File: src/rtl/switch_allocator_if.sv
// Request/grant bundle between the input buffers, the switch allocator and the crossbar.
// Handshake: input i's head flit transfers exactly in a cycle where reqValid[i] && grant[i];
// output o carries that flit when outValid[o], which is only raised while outReady[o] is high.
interface switch_allocator_if #(
  parameter int PORT_NUM  = 5,
  parameter int SEL_WIDTH = 3
);
  logic [PORT_NUM-1:0]                reqValid;
  logic [PORT_NUM-1:0][SEL_WIDTH-1:0] reqDest;
  logic [PORT_NUM-1:0]                reqTail;
  logic [PORT_NUM-1:0]                outReady;
  logic [PORT_NUM-1:0]                grant;
  logic [PORT_NUM-1:0][SEL_WIDTH-1:0] sel;
  logic [PORT_NUM-1:0]                outValid;

  modport master (
    output reqValid, reqDest, reqTail, outReady,
    input  grant, sel, outValid
  );

  modport slave (
    input  reqValid, reqDest, reqTail, outReady,
    output grant, sel, outValid
  );
endinterface

File: src/rtl/switch_allocator.sv
// Round-robin switch allocator with per-output wormhole lock; zero-cycle grant/select.
// Optional SWITCH_ALLOC_STALL_CNT_EN adds saturating per-output stall counters (stallCount).
module switch_allocator #(
  parameter int                     PORT_NUM  = 5,
  parameter int                     SEL_WIDTH = 3,
  parameter logic [SEL_WIDTH-1:0]   IDLE_SEL  = 3'b101
) (
  input  logic                          clk,
  input  logic                          reset,
  switch_allocator_if.slave             bus
`ifdef SWITCH_ALLOC_STALL_CNT_EN
  ,
  output logic [PORT_NUM-1:0][15:0]     stallCount
`endif
);

  typedef enum logic {
    ST_IDLE   = 1'b0,
    ST_LOCKED = 1'b1
  } lock_state_e;

  // Whole per-output state in one struct so checkers can bind to a single signal.
  typedef struct packed {
    lock_state_e          state;
    logic [SEL_WIDTH-1:0] owner;
    logic [SEL_WIDTH-1:0] rr_ptr;
  } out_state_t;

  localparam logic [SEL_WIDTH-1:0] RR_RESET = SEL_WIDTH'(PORT_NUM - 1);

  out_state_t [PORT_NUM-1:0]          out_state_q;
  out_state_t [PORT_NUM-1:0]          out_state_d;

  logic [PORT_NUM-1:0]                grant_c;
  logic [PORT_NUM-1:0][SEL_WIDTH-1:0] sel_c;
  logic [PORT_NUM-1:0]                out_valid_c;

`ifdef SWITCH_ALLOC_STALL_CNT_EN
  logic [PORT_NUM-1:0]                stall_hit;
  logic [PORT_NUM-1:0][15:0]          stall_cnt_q;
  logic [PORT_NUM-1:0][15:0]          stall_cnt_d;
`endif

  always_ff @(posedge clk or posedge reset) begin
    if (reset) begin
      for (int o = 0; o < PORT_NUM; o++) begin
        out_state_q[o].state  <= ST_IDLE;
        out_state_q[o].owner  <= '0;
        out_state_q[o].rr_ptr <= RR_RESET;
      end
    end else begin
      out_state_q <= out_state_d;
    end
  end

  always_comb begin : alloc
    logic [PORT_NUM-1:0]  req_vec;
    logic                 found;
    logic [SEL_WIDTH-1:0] win;
    logic [SEL_WIDTH-1:0] idx;

    grant_c     = '0;
    sel_c       = {PORT_NUM{IDLE_SEL}};
    out_valid_c = '0;
    out_state_d = out_state_q;
    req_vec     = '0;
    found       = 1'b0;
    win         = '0;
    idx         = '0;
`ifdef SWITCH_ALLOC_STALL_CNT_EN
    stall_hit   = '0;
`endif

    for (int o = 0; o < PORT_NUM; o++) begin
      // Out-of-range destinations never match any output, so they are silently ignored.
      for (int i = 0; i < PORT_NUM; i++) begin
        req_vec[i] = bus.reqValid[i] && (bus.reqDest[i] == SEL_WIDTH'(i - i + o));
      end

      found = 1'b0;
      win   = '0;

      case (out_state_q[o].state)
        ST_IDLE: begin
          for (int k = 1; k <= PORT_NUM; k++) begin
            idx = SEL_WIDTH'((int'(out_state_q[o].rr_ptr) + k) % PORT_NUM);
            if (!found && req_vec[idx]) begin
              found = 1'b1;
              win   = idx;
            end
          end
        end
        ST_LOCKED: begin
          if (req_vec[out_state_q[o].owner]) begin
            found = 1'b1;
            win   = out_state_q[o].owner;
          end
        end
        default: ;
      endcase

      if (found && bus.outReady[o]) begin
        grant_c[win]   = 1'b1;
        sel_c[o]       = win;
        out_valid_c[o] = 1'b1;
        if (out_state_q[o].state == ST_IDLE) begin
          out_state_d[o].rr_ptr = win;
          if (!bus.reqTail[win]) begin
            out_state_d[o].state = ST_LOCKED;
            out_state_d[o].owner = win;
          end
        end else if (bus.reqTail[win]) begin
          out_state_d[o].state = ST_IDLE;
        end
      end

`ifdef SWITCH_ALLOC_STALL_CNT_EN
      stall_hit[o] = (|req_vec) && !(found && bus.outReady[o]);
`endif
    end
  end

  // Reset dominates the combinational path so the crossbar is quiet while held.
  assign bus.grant    = reset ? '0 : grant_c;
  assign bus.outValid = reset ? '0 : out_valid_c;
  assign bus.sel      = reset ? {PORT_NUM{IDLE_SEL}} : sel_c;

`ifdef SWITCH_ALLOC_STALL_CNT_EN
  always_comb begin
    stall_cnt_d = stall_cnt_q;
    for (int o = 0; o < PORT_NUM; o++) begin
      if (stall_hit[o] && (stall_cnt_q[o] != 16'hFFFF)) begin
        stall_cnt_d[o] = stall_cnt_q[o] + 16'd1;
      end
    end
  end

  always_ff @(posedge clk or posedge reset) begin
    if (reset) begin
      stall_cnt_q <= '0;
    end else begin
      stall_cnt_q <= stall_cnt_d;
    end
  end

  assign stallCount = stall_cnt_q;
`endif

endmodule
File: src/flat_wrapper.sv
// flat-port wrapper written by rule: the top's interface ports become plain ports
module switch_allocator_flat 
#(
  parameter int                     PORT_NUM  = 5,
  parameter int                     SEL_WIDTH = 3,
  parameter logic [SEL_WIDTH-1:0]   IDLE_SEL  = 3'b101
)
  (clk, reset, bus_reqValid, bus_reqDest, bus_reqTail, bus_outReady, bus_grant, bus_sel, bus_outValid);
  switch_allocator_if #(.PORT_NUM(PORT_NUM), .SEL_WIDTH(SEL_WIDTH)) bus_i ();
  input  logic clk;
  input  logic reset;
  input wire logic [$bits(bus_i.reqValid)-1:0] bus_reqValid;
  input wire logic [$bits(bus_i.reqDest)-1:0] bus_reqDest;
  input wire logic [$bits(bus_i.reqTail)-1:0] bus_reqTail;
  input wire logic [$bits(bus_i.outReady)-1:0] bus_outReady;
  output wire logic [$bits(bus_i.grant)-1:0] bus_grant;
  output wire logic [$bits(bus_i.sel)-1:0] bus_sel;
  output wire logic [$bits(bus_i.outValid)-1:0] bus_outValid;
  assign bus_i.reqValid = bus_reqValid;
  assign bus_i.reqDest = bus_reqDest;
  assign bus_i.reqTail = bus_reqTail;
  assign bus_i.outReady = bus_outReady;
  assign bus_grant = bus_i.grant;
  assign bus_sel = bus_i.sel;
  assign bus_outValid = bus_i.outValid;
  switch_allocator #(.PORT_NUM(PORT_NUM), .SEL_WIDTH(SEL_WIDTH), .IDLE_SEL(IDLE_SEL)) u_core (.clk(clk), .reset(reset), .bus(bus_i));
endmodule
File: config.mk
export PLATFORM = ihp-sg13g2
export DESIGN_NAME = switch_allocator_flat
export DESIGN_NICKNAME = d
export VERILOG_FILES = /design/src/rtl/switch_allocator_if.sv /design/src/rtl/switch_allocator.sv /design/src/flat_wrapper.sv
export SDC_FILE = /design/constraint.sdc
export NUM_CORES = 1
export LEC_CHECK = 0
export ABC_AREA = 1
export BUFFER_PORTS_ARGS = -buffer_cell sg13g2_buf_1
export CAP_MARGIN = 20
export CORE_UTILIZATION = 45
export DETAILED_ROUTE_END_ITERATION = 8
export SLEW_MARGIN = 30
export SYNTH_ARGS = -nofsm -noshare
export SYNTH_HDL_FRONTEND = slang
export SYNTH_SLANG_ARGS = --single-unit
File: constraint.sdc
create_clock -name clk -period 2.3 [get_ports clk]
set_input_delay 0.46 -clock clk [delete_from_list [all_inputs] [get_ports clk]]
set_output_delay 0.46 -clock clk [all_outputs]
set_load 0.05 [all_outputs]
# Yosys cells after proc, flatten, opt, wreduce, memory -nomap -nowiden
# Index checks and enable logic that the tools add are counted.
# word_totals
ff_bits	35
inputBits	32
output_inout_bits	25
word_cells	432
# op_classes
addsub	25
div_mod_pow	25
magnitude_cmp	40
eq_ne	20
mux	203
bitwise	14
reduce_logical	90
# ops
op	n
32-bit by 4-bit modulo with 32-bit output (second input constant)	25
3-bit by 4-bit less-than comparator with 1-bit output (second input constant)	35
1-bit binary-select mux with 3-bit select	35
1-bit 2-to-1 mux	105
3-bit 2-to-1 mux	35
1-bit logical AND	55
3-bit by 2-bit adder with 4-bit output (second input constant)	10
3-bit by 3-bit adder with 4-bit output (second input constant)	10
5-bit 2-to-1 mux	7
3-bit by 2-bit equality test with 1-bit output (second input constant)	10
3-bit one-hot mux with 2 select lines	5
3-bit by 1-bit adder with 4-bit output (second input constant)	5
1-bit zero test	20
4-bit 2-to-1 mux	5
5-bit OR	4
1-bit demux with 3-bit select	5
3-bit by 1-bit equality test with 1-bit output (second input constant)	5
3-bit equality test (second input constant)	5
3-bit by 1-bit greater-or-equal comparator with 1-bit output (second input constant)	5
3-bit zero test	5
15-bit 2-to-1 mux	1
3-bit AND reduction	5
1-bit NOT	10
1-bit one-hot mux with 2 select lines	5
2-bit AND reduction	5

# Longest topological paths before layout
# Gate-level depths: netlist of the first run.
# logic_depth
word_depth	36
depth_mapped	24
ltp_nobuf	24

# Worst setup path after synthesis of the first run
# No wires, ideal clock.
# synth_path
path_kind	input to output
start	input port bus_reqValid[3]
end	output port bus_sel[1]
t_arrival_ns	2.367
required_time_ns	1.840
path_slack_ns	-0.527
cell_stages	14
n_path_buf	0
path_cell_list	inv_1 > nor2_1 > nor2b_1 > nand2_1 > nand2_1 > nand2_1 > o21ai_1 > nor2_2 > nand2_1 > nor2_1 > nor3_2 > nor2b_1 > nor2_1 > nor2b_1
# synth_between
elab_chain_len	24
word_cells_on_any_way	42
classes_between	mux: 32; reduce/logical: 10
# synth_lines
element	line	rtl
from (decl)	flat_wrapper.sv:12	input wire logic [$bits(bus_i.reqValid)-1:0] bus_reqValid;
1-bit logical AND *	switch_allocator.sv:77	req_vec[i] = bus.reqValid[i] && (bus.reqDest[i] == SEL_WIDTH'(i - i + o));
1-bit binary-select mux with 3-bit select	switch_allocator.sv:87	if (!found && req_vec[idx]) begin
1-bit 2-to-1 mux (not written as such)	switch_allocator.sv:87	
1-bit 2-to-1 mux	switch_allocator.sv:87	
1-bit 2-to-1 mux	switch_allocator.sv:83	case (out_state_q[o].state)
1-bit zero test	switch_allocator.sv:87	
1-bit logical AND	switch_allocator.sv:87	
1-bit 2-to-1 mux	switch_allocator.sv:87	
(+8 left out)	n/a	
1-bit 2-to-1 mux	switch_allocator.sv:83	
1-bit zero test	switch_allocator.sv:87	
1-bit logical AND	switch_allocator.sv:87	
1-bit 2-to-1 mux	switch_allocator.sv:87	
1-bit one-hot mux with 2 select lines	switch_allocator.sv:83	
1-bit logical AND	switch_allocator.sv:102	if (found && bus.outReady[o]) begin
3-bit 2-to-1 mux *	switch_allocator.sv:102	
15-bit 2-to-1 mux *	switch_allocator.sv:126	assign bus.sel = reset ? {PORT_NUM{IDLE_SEL}} : sel_c;
to (decl)	flat_wrapper.sv:17	output wire logic [$bits(bus_i.sel)-1:0] bus_sel;
# Mark *: on every way between the ends. The rest lies on a longest branch, timed or not. The select of a mux whose other input is x is not followed.

# Worst setup path after layout of the first run
# layout_path
start	input port bus_reqDest[11]
end	output port bus_grant[2]
# layout_between
elab_chain_len	36
word_cells_on_any_way	240
classes_between	order compare: 10; eq/ne: 4; mux: 166; bitwise: 4; reduce/logical: 56
# layout_lines
element	line	rtl
from (decl)	flat_wrapper.sv:13	input wire logic [$bits(bus_i.reqDest)-1:0] bus_reqDest;
3-bit zero test	switch_allocator.sv:77	
1-bit logical AND	switch_allocator.sv:77	
1-bit binary-select mux with 3-bit select	switch_allocator.sv:87	
1-bit 2-to-1 mux (not written as such)	switch_allocator.sv:87	
1-bit 2-to-1 mux	switch_allocator.sv:87	
1-bit 2-to-1 mux	switch_allocator.sv:83	
1-bit zero test	switch_allocator.sv:87	
1-bit logical AND	switch_allocator.sv:87	
(+20 left out)	n/a	
5-bit 2-to-1 mux	switch_allocator.sv:102	
5-bit OR (no source line)	n/a	
5-bit 2-to-1 mux	switch_allocator.sv:102	
5-bit OR (no source line)	n/a	
5-bit 2-to-1 mux	switch_allocator.sv:102	
5-bit OR (no source line)	n/a	
5-bit 2-to-1 mux *	switch_allocator.sv:102	
5-bit 2-to-1 mux *	switch_allocator.sv:124	assign bus.grant = reset ? '0 : grant_c;
to (decl)	flat_wrapper.sv:16	output wire logic [$bits(bus_i.grant)-1:0] bus_grant;
# Marked as above.

==> results.txt, run 1 <==
Final hold violation count -> 0
Root Driver -> buf_8
Max-fanout violation count -> 0
Total Wirelength -> 30600 um
Synth top area cells -> nand2_1 (23%), dfrbpq_1 (17%), nor2_1 (10%)
Global route total overflow -> 0
Clk slew on worst S/H paths -> 0.03 ns
I/O pin cnt -> 57
Fillers -> 1079
Gate Count Post-Synth -> 1042
DR vias -> 8265
Most common cell in the netlist -> nand2_1
GRT Metal3 Usage -> 16.9%
VDD IR max -> 0.0125 V
Initial antenna violation count -> 0
Post-Syn Area -> 9930 um2
Gr busiest metal -> Metal2
Setup TNS -> -5.48 ns
1st-pass router iterations -> 5
Regs by FF count -> u_core.out_state_q (35)
Critical path data required time -> 1.84 ns
WL/cell -> 20.8 um
Share of the synthesized area in the top cell type -> 22.5%
PwrDens -> 642 nW/um2
Status -> complete, but fails checks
CP Launch Type -> primary input
Half-perimeter wire length after placement -> 21600 um
Core ar. -> 21200 um2
CTS H-tree lvls -> 3
Num rows -> 38
Netlist cell types -> 36
Number of port buffers -> 56
Fmax -> 0.375 GHz
CTS tree -> built
Crit path DAT -> 2.21 ns
Die area -> 33700 um2
Cts bufs inserted -> 9
Die Ht -> 184 um
Max reg flops -> 35
Synth Register Bits -> 35
Vias per cell -> 5.60
Critical path origin -> bus_reqDest[11]
Clock latency on the worst-skew pair -> 0.17 ns
Nets -> 1504
Routability congestion estimate -> 0.538
Iteration-0 DRC Markers -> 656
Leading area contributor after synthesis -> nand2_1
Max-slew headroom -> 89.6%
Total Power -> 9940 uW
Vias in the first global route -> 7597
Syn Nets -> 1074
R2r startpoint -> u_core.out_state_q[30]
Top reg by flops -> u_core.out_state_q
Post-route DRC -> 0
Clock net sink count -> 35
Antenna Nets Post-Route -> 0
Share of cells above drive strength 1 -> 31.5%
First-pass GRT wire length -> 45100 um
Metal2 Use GR -> 29.0%
# diodes -> 0
Fin crit share -> 116%
Post-synth top cells -> nand2_1 (308), inv_1 (141), nor2_1 (137)
Crit-path max FO -> 4
Hold_sp -> u_core.out_state_q[33]
Starting Density -> 46.8%
Max Cap Viol -> 0
Tightest Pin Transition -> 0.262 ns
Final setup fails -> 28
GRT Metal4 Usage -> 0.413%
Worst Skew -> 0.00720 ns
Crit. End Element -> primary output
CTS Buffer Depth -> 2
Final worst slack -> -0.368 ns
Syn_area_per_cell -> 9.53 um2
Failing checks -> negative setup slack
Leakage Power -> 0.481 uW
Worst setup path class -> primary input to primary output
Seq/Total Area, Yosys -> 17.3%
Max-slew violations -> 0
Number of well taps -> 0
Minimum clock period -> 2.67 ns
Pin count of the biggest net entering global routing -> 9
RSZ-0062 raised after global routing -> true
Die width -> 184 um
Global Route Usage Sum -> 11.2%
Hold crit path type -> flop to flop
Area grow syn2layout -> 56.0%
Top_reg_cell synth -> dfrbpq_1
Synth Warn # -> 1
where the power goes:
| part | switching, uW | total, uW | internal [uW] |
|---|---|---|---|
| Clock | 203 | 497 | 294 |
| Sequential | 167 | 1370 | 1200 |
| Combinational | 4680 | 8080 | 3390 |
| Total | 5050 | 9940 | 4890 |
through the flow:
| stage | util, % | hold WS, ns | std cells | setup WS [ns] | cell area [um2] |
|---|---|---|---|---|---|
| finish | 72.9 | 0.294 | 1475 | -0.368 | 15500 |
| global route | 72.9 | 0.311 | 1475 | -0.529 | 15500 |
| CTS | 68.4 | 0.297 | 1446 | -0.257 | 14500 |
| detailed placement | 60.3 | 0.288 | 1364 | -0.350 | 12800 |
| global placement | 60.3 | 0.277 | 1364 | -0.352 | 12800 |
| floorplan | - | 0.266 | 1042 | -0.153 | 10100 |
final cells by class:
type | instances | area (um2) | area share (%)
clock buffer | 9 | 212 | 1.37
clock inverter | 5 | 27.2 | 0.176
inverter | 158 | 1070 | 6.91
multi-input combinational | 830 | 7880 | 50.9
sequential | 35 | 1730 | 11.2
timing repair buffer | 438 | 4570 | 29.5
layout by cell type, fill, tap and decap left out, drive strengths merged:
cell type / synthesis / final
buf: 19 / 447
nor2b: 21 / 21
a21o: 3 / 3
xor2: 3 / 3
or3: 1 / 1
nor4: 6 / 6
dfrbpq: 35 / 35
nand4: 7 / 7
nor2: 153 / 153
a221oi: 3 / 3
inv: 158 / 163
xnor2: 6 / 6
or2: 1 / 1
o21ai: 60 / 60
nand3b: 1 / 1
nor3: 21 / 21
a21oi: 59 / 59
nand2: 340 / 340
nand3: 102 / 102
a22oi: 11 / 11
mux2: 1 / 1
and2: 4 / 4
nand2b: 27 / 27
critical path, cell delays in order:
cell and delay [ns]:
buf_16 0.06, buf_16 0.07, nor2_2 0.10, nand2_2 0.15
buf_2 0.13, o21ai_1 0.09, a21oi_1 0.06, o21ai_1 0.14
o21ai_1 0.11, nor2_2 0.10, nand2_2 0.07, nand2_2 0.05
nand2_2 0.06, nand2_2 0.07, buf_2 0.10, nor2_1 0.04
a221oi_1 0.12, a21oi_2 0.11, buf_8 0.11
path summary, 6_finish.rpt:
kind	end	slack (ns)	cells after the start
worst max-delay path	bus_grant[2]	-0.37	19
worst min-delay path	u_core.out_state_q[33]	0.29	2
worst max register to register	u_core.out_state_q[32]	0.03	23
worst min register to register	u_core.out_state_q[33]	0.29	2
max in group asynchronous	u_core.out_state_q[7]	0.71	5
min in group asynchronous	u_core.out_state_q[23]	1.26	4
timing repair:
| item | 4_1_cts | 5_1_grt |
|---|---|---|
| setup buffers | 75 | 55 |
| setup endpoints to repair | 27 | 46 |
| hold buffers | 0 | 0 |
| pin swaps | 90 | 117 |
| gates resized for setup | 205 | 162 |
per-layer routing:
metal / part of all wire (%) / wire length [um] / vias up
Metal5: 0.0098 / 3 / -
Metal3: 40 / 12100 / 428
Metal1: - / - / 4184
Metal2: 51 / 15600 / 3651
Metal4: 9.4 / 2870 / 2
kinds of logic (layout without fill, tap and decap cells):
| group | count (synthesis) | after routing | synth area share (%) |
|---|---|---|---|
| and+or+nand+nor | 684 | 684 | 55.9 |
| buffers and inverters | 177 | 610 | 12.1 |
| AOI/OAI and AO/OA | 136 | 136 | 13.2 |
| DFF | 35 | 35 | 17.3 |
| xor gates and xnor gates | 9 | 9 | 1.32 |
| muxes | 1 | 1 | 0.183 |
Power figures use the tool's default switching activity.
==> inputs of run 2 (changes only) <==
- ABC_AREA: 1 -> default
- CORE_UTILIZATION: 45 -> 35
- SLEW_MARGIN: 30 -> 20
==> results.txt, run 2 <==
Status -> complete, but fails checks
Failing checks -> negative setup slack
Clk slew on worst S/H paths -> 0.03 ns
Core ar. -> 34600 um2
Critical Path Stages -> 17
CTS tree -> built
Max-slew violations -> 0
Post-DP Area -> 16200 um2
R2r startpoint -> u_core.out_state_q[23]
Worst setup endpoint -> bus_grant[1]
Fillers -> 2029
WP buf/inv -> 7
Global Route Usage Sum -> 11.2%
Iteration-0 DRC Markers -> 1036
Commonest non-fill, non-tap cells in the layout -> buf_1 (504), o21ai_1 (111), buf_2 (100)
Top_reg_cell synth -> dfrbpq_1
Gate Count Post-Synth -> 1090
Internal -> 4660 uW
Crit Reg-Reg Endpoint -> u_core.out_state_q[24]
Commonest non-fill, non-tap cell in the layout -> buf_1
Final Hold Slack -> 0.327 ns
WL/cell -> 25.5 um
Share of cells above drive strength 1 -> 20.1%
Vias per cell -> 6.43
VDD IR max -> 0.0129 V
Post-Syn Area -> 12300 um2
CTS Buffer Depth -> 2
Total Wirelength -> 43300 um
Cells along the critical path -> buf_16, nor2b_2, buf_2, buf_8, nand2_2, a221oi_1, buf_2, buf_1, or3_1, nand3_1, and2_1, a221oi_1, buf_2, nor4_2, a221oi_1, a21oi_2, buf_8
CTS H-tree lvls -> 3
Minimum clock period -> 2.79 ns
Final core utilization -> 54.8%
Post-route DRC -> 0
Max-slew headroom -> 88.9%
Synth top area cells -> dfrbpq_1 (14%), o21ai_1 (8.2%), a21oi_1 (6.8%)
RSZ-0062 raised after global routing -> true
Root Driver -> buf_8
Global route total overflow -> 0
Routed wl Metal3 -> 18200 um
Hold crit path type -> flop to flop
Regs by FF count -> u_core.out_state_q (35)
Final hold violation count -> 0
Die Ht -> 222 um
Sw Ratio -> 45.6%
Num rows -> 49
Final setup fails -> 42
Number of well taps -> 0
Routability congestion estimate -> 0.573
Seq pwr share -> 16.1%
Cells after DPL -> 1546
Register-to-register setup slack -> -0.05 ns
CP Launch Type -> primary input
Pre-CTS WS -> -0.593 ns
Clock net sink count -> 35
Final worst slack -> -0.494 ns
Netlist cell types -> 39
Seq/Total Area, Yosys -> 14.0%
Max Cap Viol -> 0
Max reg flops -> 35
Max stage delay on crit path -> 0.25 ns
Pin count of the biggest net entering global routing -> 9
Area grow syn2layout -> 54.4%
R2R cell count -> 16
Post-synth top cells -> o21ai_1 (111), nand2_1 (108), nor2_1 (107)
Top reg by flops -> u_core.out_state_q
Area of the multi-input gates -> 9690 um2
Final instance area -> 18900 um2
# diodes -> 0
Comb power frac -> 78.2%
Critical path origin -> bus_reqValid[0]
Max-fanout violation count -> 0
Metal4 Wirelength -> 5150 um
Synth Register Bits -> 35
CP max stage cell -> a221oi_1
Final cell count without fillers -> 1700
Crit. End Element -> primary output
Antenna Nets Post-Route -> 0
Routed Metal2 length -> 19800 um
Clock latency on the worst-skew pair -> 0.18 ns
DR vias -> 10900
Worst setup path class -> primary input to primary output
Number of port buffers -> 56
Synth Warn # -> 1
Half-perimeter wire length after placement -> 33400 um
Family with the most delay on the worst path -> buffers and inverters
Vias in the first global route -> 10000
Syn_area_per_cell -> 11.3 um2
Die width -> 222 um
Worst Skew -> 0.00463 ns
Most common cell in the netlist -> o21ai_1
Crit-path max FO -> 8
Critical path data required time -> 1.84 ns
Leading area contributor after synthesis -> dfrbpq_1
Clock network power share -> 5.8%
Leakage Power -> 1.11 uW
1st-pass router iterations -> 5
Tightest Pin Transition -> 0.278 ns
Crit path DAT -> 2.33 ns
I/O pin cnt -> 57
Share of the synthesized area in the top cell type -> 14.0%
Starting Density -> 35.5%
Fin crit share -> 121%
Die area -> 49400 um2
First-pass GRT wire length -> 64800 um
Fmax -> 0.358 GHz
Hold_buf cts -> 0
Nets -> 1729
Syn Nets -> 1122
Cts bufs inserted -> 9
PwrDens -> 453 nW/um2
Sw power -> 3910 uW
Initial antenna violation count -> 0
Sequential cell area -> 1720 um2
==> run 2: cell types whose count changed in the layout (fill, tap and decap cells not counted), sizes merged, moves of 21 or more <==
cell,before,now
nand4,7,28
and2,4,42
a221oi,3,40
nand2,340,115
mux2,1,31
nor2,153,116
a21oi,59,97
a21o,3,33
a22oi,11,43
buf,447,709
nor3,21,44
nand3,102,50
o21ai,60,111
inv,163,44
==> run 2: area by class of cell <==
type	instances	share of cell area, %
flip-flops and latches	35	9.08
clock buffers	9	1.12
clock inverters	5	0.144
inverters	39	1.13
multi-input cells	912	51.2
repair buffers	700	37.4
==> run 2: how the worst min path moves through the flow <==
stage	depth (start not counted)	end	startpoint
5_1_grt	2	u_core.out_state_q[26]	u_core.out_state_q[26]
2_1_floorplan	2	u_core.out_state_q[26]	u_core.out_state_q[26]
3_3_place_gp	2	u_core.out_state_q[26]	u_core.out_state_q[26]
6_report	2	u_core.out_state_q[26]	u_core.out_state_q[26]
3_5_place_dp	2	u_core.out_state_q[26]	u_core.out_state_q[26]
4_1_cts	2	u_core.out_state_q[26]	u_core.out_state_q[26]
==> run 2: power groups by stage <==
stage	combinational (uW)	sequential [uW]	clock, uW
floorplan	3700	1230	0
global placement	5520	1360	0
detailed placement	5610	1380	0
CTS	6170	1370	501
global route	7170	1400	529
finish	6700	1380	493
==> run 2: cell families after synthesis <==
| group | count (synthesis) | share of synthesized area, % |
|---|---|---|
| flip-flops | 35 | 14.0 |
| buffers and inverters | 143 | 10.7 |
| AO/OA/AOI/OAI | 324 | 27.6 |
| multiplexers | 39 | 7.07 |
| AND/OR/NAND/NOR | 539 | 39.5 |
| XOR/XNOR | 10 | 1.18 |
==> run 2: through the flow <==
| step | power [uW] | setup TNS [ns] |
|---|---|---|
| 6_report | 8570 | -10.77 |
| 4_1_cts | 8040 | -8.86 |
| 2_1_floorplan | 4930 | -1.74 |
| 5_1_grt | 9100 | -15.20 |
| 3_5_place_dp | 6980 | -18.95 |
| 3_3_place_gp | 6890 | -17.10 |
==> run 2: per-layer routing <==
layer   GRT usage [%]  vias up  part of all wire (%)
Metal5         0.0714        -                  0.37
Metal4           1.16       20                    12
Metal3           17.3      837                    42
Metal2           27.4     4911                    46
Metal1              -     5159                     -
==> run 2: tightest hold or removal path, delay by kind of cell, from the launching register on <==
kind,cells,cell delay [ns]
AND/OR/NAND/NOR,1,0.03
AO/OA/AOI/OAI,1,0.06
flip-flops,1,0.20
==> run 2: what timing repair did <==
action / 4_1_cts / 5_1_grt
endpoints found under the setup margin: 45 / 50
pin swaps: 109 / 114
cloned: 0 / 0
setup buffers: 120 / 60
gates resized for setup: 138 / 98
==> inputs of run 3 (changes only) <==
- SKIP_CTS_REPAIR_TIMING: default -> 1
==> results.txt, run 3 (synthesis gave the netlist of run 2 again) <==
Max-fanout violation count -> 0
Fin crit share -> 122%
Final hold violation count -> 0
Routability congestion estimate -> 0.573
Root Driver -> buf_8
VDD IR max -> 0.0123 V
Fmax -> 0.356 GHz
DR vias -> 10500
Final cell count without fillers -> 1627
Pin count of the biggest net entering global routing -> 9
Nets -> 1656
CTS Buffer Depth -> 2
Total Wirelength -> 41100 um
Cts bufs inserted -> 9
Crit path DAT -> 2.35 ns
# diodes -> 0
Crit. End Element -> primary output
Clk slew on worst S/H paths -> 0.03 ns
Tightest Pin Transition -> 0.303 ns
Regs by FF count -> u_core.out_state_q (35)
GRT Metal3 Usage -> 16.9%
Final Hold Slack -> 0.327 ns
Clock net sink count -> 35
Status -> complete, but fails checks
Iteration-0 DRC Markers -> 845
Crit-path max FO -> 5
Initial antenna violation count -> 0
Failing checks -> negative setup slack
Cells after DPL -> 1546
PwrDens -> 459 nW/um2
First-pass GRT wire length -> 61100 um
Register-to-register setup slack -> -0.04 ns
Number of port buffers -> 56
Antenna Nets Post-Route -> 0
Starting Density -> 35.5%
Top reg by flops -> u_core.out_state_q
CP Launch Type -> primary input
Minimum clock period -> 2.81 ns
Half-perimeter wire length after placement -> 33400 um
Commonest non-fill, non-tap cell in the layout -> buf_1
CTS H-tree lvls -> 3
Final instance area -> 18000 um2
RSZ-0062 raised after global routing -> true
Num rows -> 49
Die area -> 49400 um2
Die Ht -> 222 um
Global route total overflow -> 0
Critical path data required time -> 1.84 ns
Final setup fails -> 44
Leakage Power -> 1.15 uW
Clock latency on the worst-skew pair -> 0.18 ns
Worst setup path class -> primary input to primary output
WL/cell -> 25.2 um
Pre-CTS WS -> -0.593 ns
Final worst slack -> -0.511 ns
Post-route DRC -> 0
Max-slew headroom -> 87.9%
Area grow syn2layout -> 47.1%
Total Power -> 8280 uW
Metal2 Use GR -> 25.7%
Gr busiest metal -> Metal2
Fillers -> 2119
Commonest non-fill, non-tap cells in the layout -> buf_1 (460), o21ai_1 (111), nor2_1 (93)
Max reg flops -> 35
Number of well taps -> 0
Max Cap Viol -> 0
Core ar. -> 34600 um2
Post-DP Area -> 16200 um2
CTS tree -> built
Vias in the first global route -> 9526
I/O pin cnt -> 57
Vias per cell -> 6.45
Hold crit path type -> flop to flop
Share of cells above drive strength 1 -> 18.7%
Worst Skew -> 0.00443 ns
Die width -> 222 um
Max-slew violations -> 0
1st-pass router iterations -> 5
GRT Metal4 Usage -> 0.516%
Global Route Usage Sum -> 10.5%
## run 3: changes by cell type in the layout (fill, tap and decap cells not counted), moves of 2 or more
cell,delta
a21oi_1,+5
a21oi_2,-5
buf_1,-44
buf_16,-5
buf_2,-15
buf_4,-2
buf_8,-7
nand2_1,+2
nand2_2,-2
nand2b_1,-2
nand2b_2,+2
## run 3: path summary, 6_finish.rpt
| kind | startpoint | endpoint | depth (start not counted) |
|---|---|---|---|
| max in group asynchronous | reset | u_core.out_state_q[15] | 5 |
| hold reg to reg | u_core.out_state_q[26] | u_core.out_state_q[26] | 2 |
| hold / removal | u_core.out_state_q[26] | u_core.out_state_q[26] | 2 |
| setup / recovery | bus_reqDest[10] | bus_grant[1] | 18 |
| min in group asynchronous | reset | u_core.out_state_q[5] | 3 |
| setup reg to reg | u_core.out_state_q[28] | u_core.out_state_q[32] | 17 |
## run 3: metal layers
metal,up-vias,routed length (um)
Metal5,-,39
Metal4,10,4320
Metal3,644,18100
Metal2,4837,18600
Metal1,5010,-
## run 3: worst max-delay path, cell delays in order
cell	delay, ns
buf_16	0.06
buf_8	0.07
nor2b_2	0.11
buf_8	0.12
buf_16	0.07
and2_1	0.09
mux4_1	0.26
buf_1	0.11
and2_1	0.08
a21o_1	0.10
buf_2	0.10
nor3_2	0.04
a221oi_1	0.14
buf_2	0.13
nor4_2	0.05
a221oi_1	0.11
a21oi_2	0.13
buf_8	0.12
## run 3: power by group
part | switching [uW] | total (uW) | internal [uW]
clock | 200 | 494 | 294
sequential | 213 | 1380 | 1160
combinational | 3380 | 6410 | 3030
total | 3800 | 8280 | 4480
## run 3: per-stage QoR
step	utilization, %	TNS [ns]
finish	52.2	-10.54
global route	52.2	-14.94
CTS	47.5	-14.45
detailed placement	46.8	-18.95
global placement	46.8	-17.10
floorplan	-	-1.74
## run 3: layout make-up
class                           count  area (um2)  share of cell area (%)
Sequential cell                    35        1720                    9.53
Multi-Input combinational cell    912        9670                    53.6
Clock inverter                      5        27.2                   0.151
Timing Repair Buffer              627        6200                    34.4
Clock buffer                        9         212                    1.18
Inverter                           39         214                    1.19
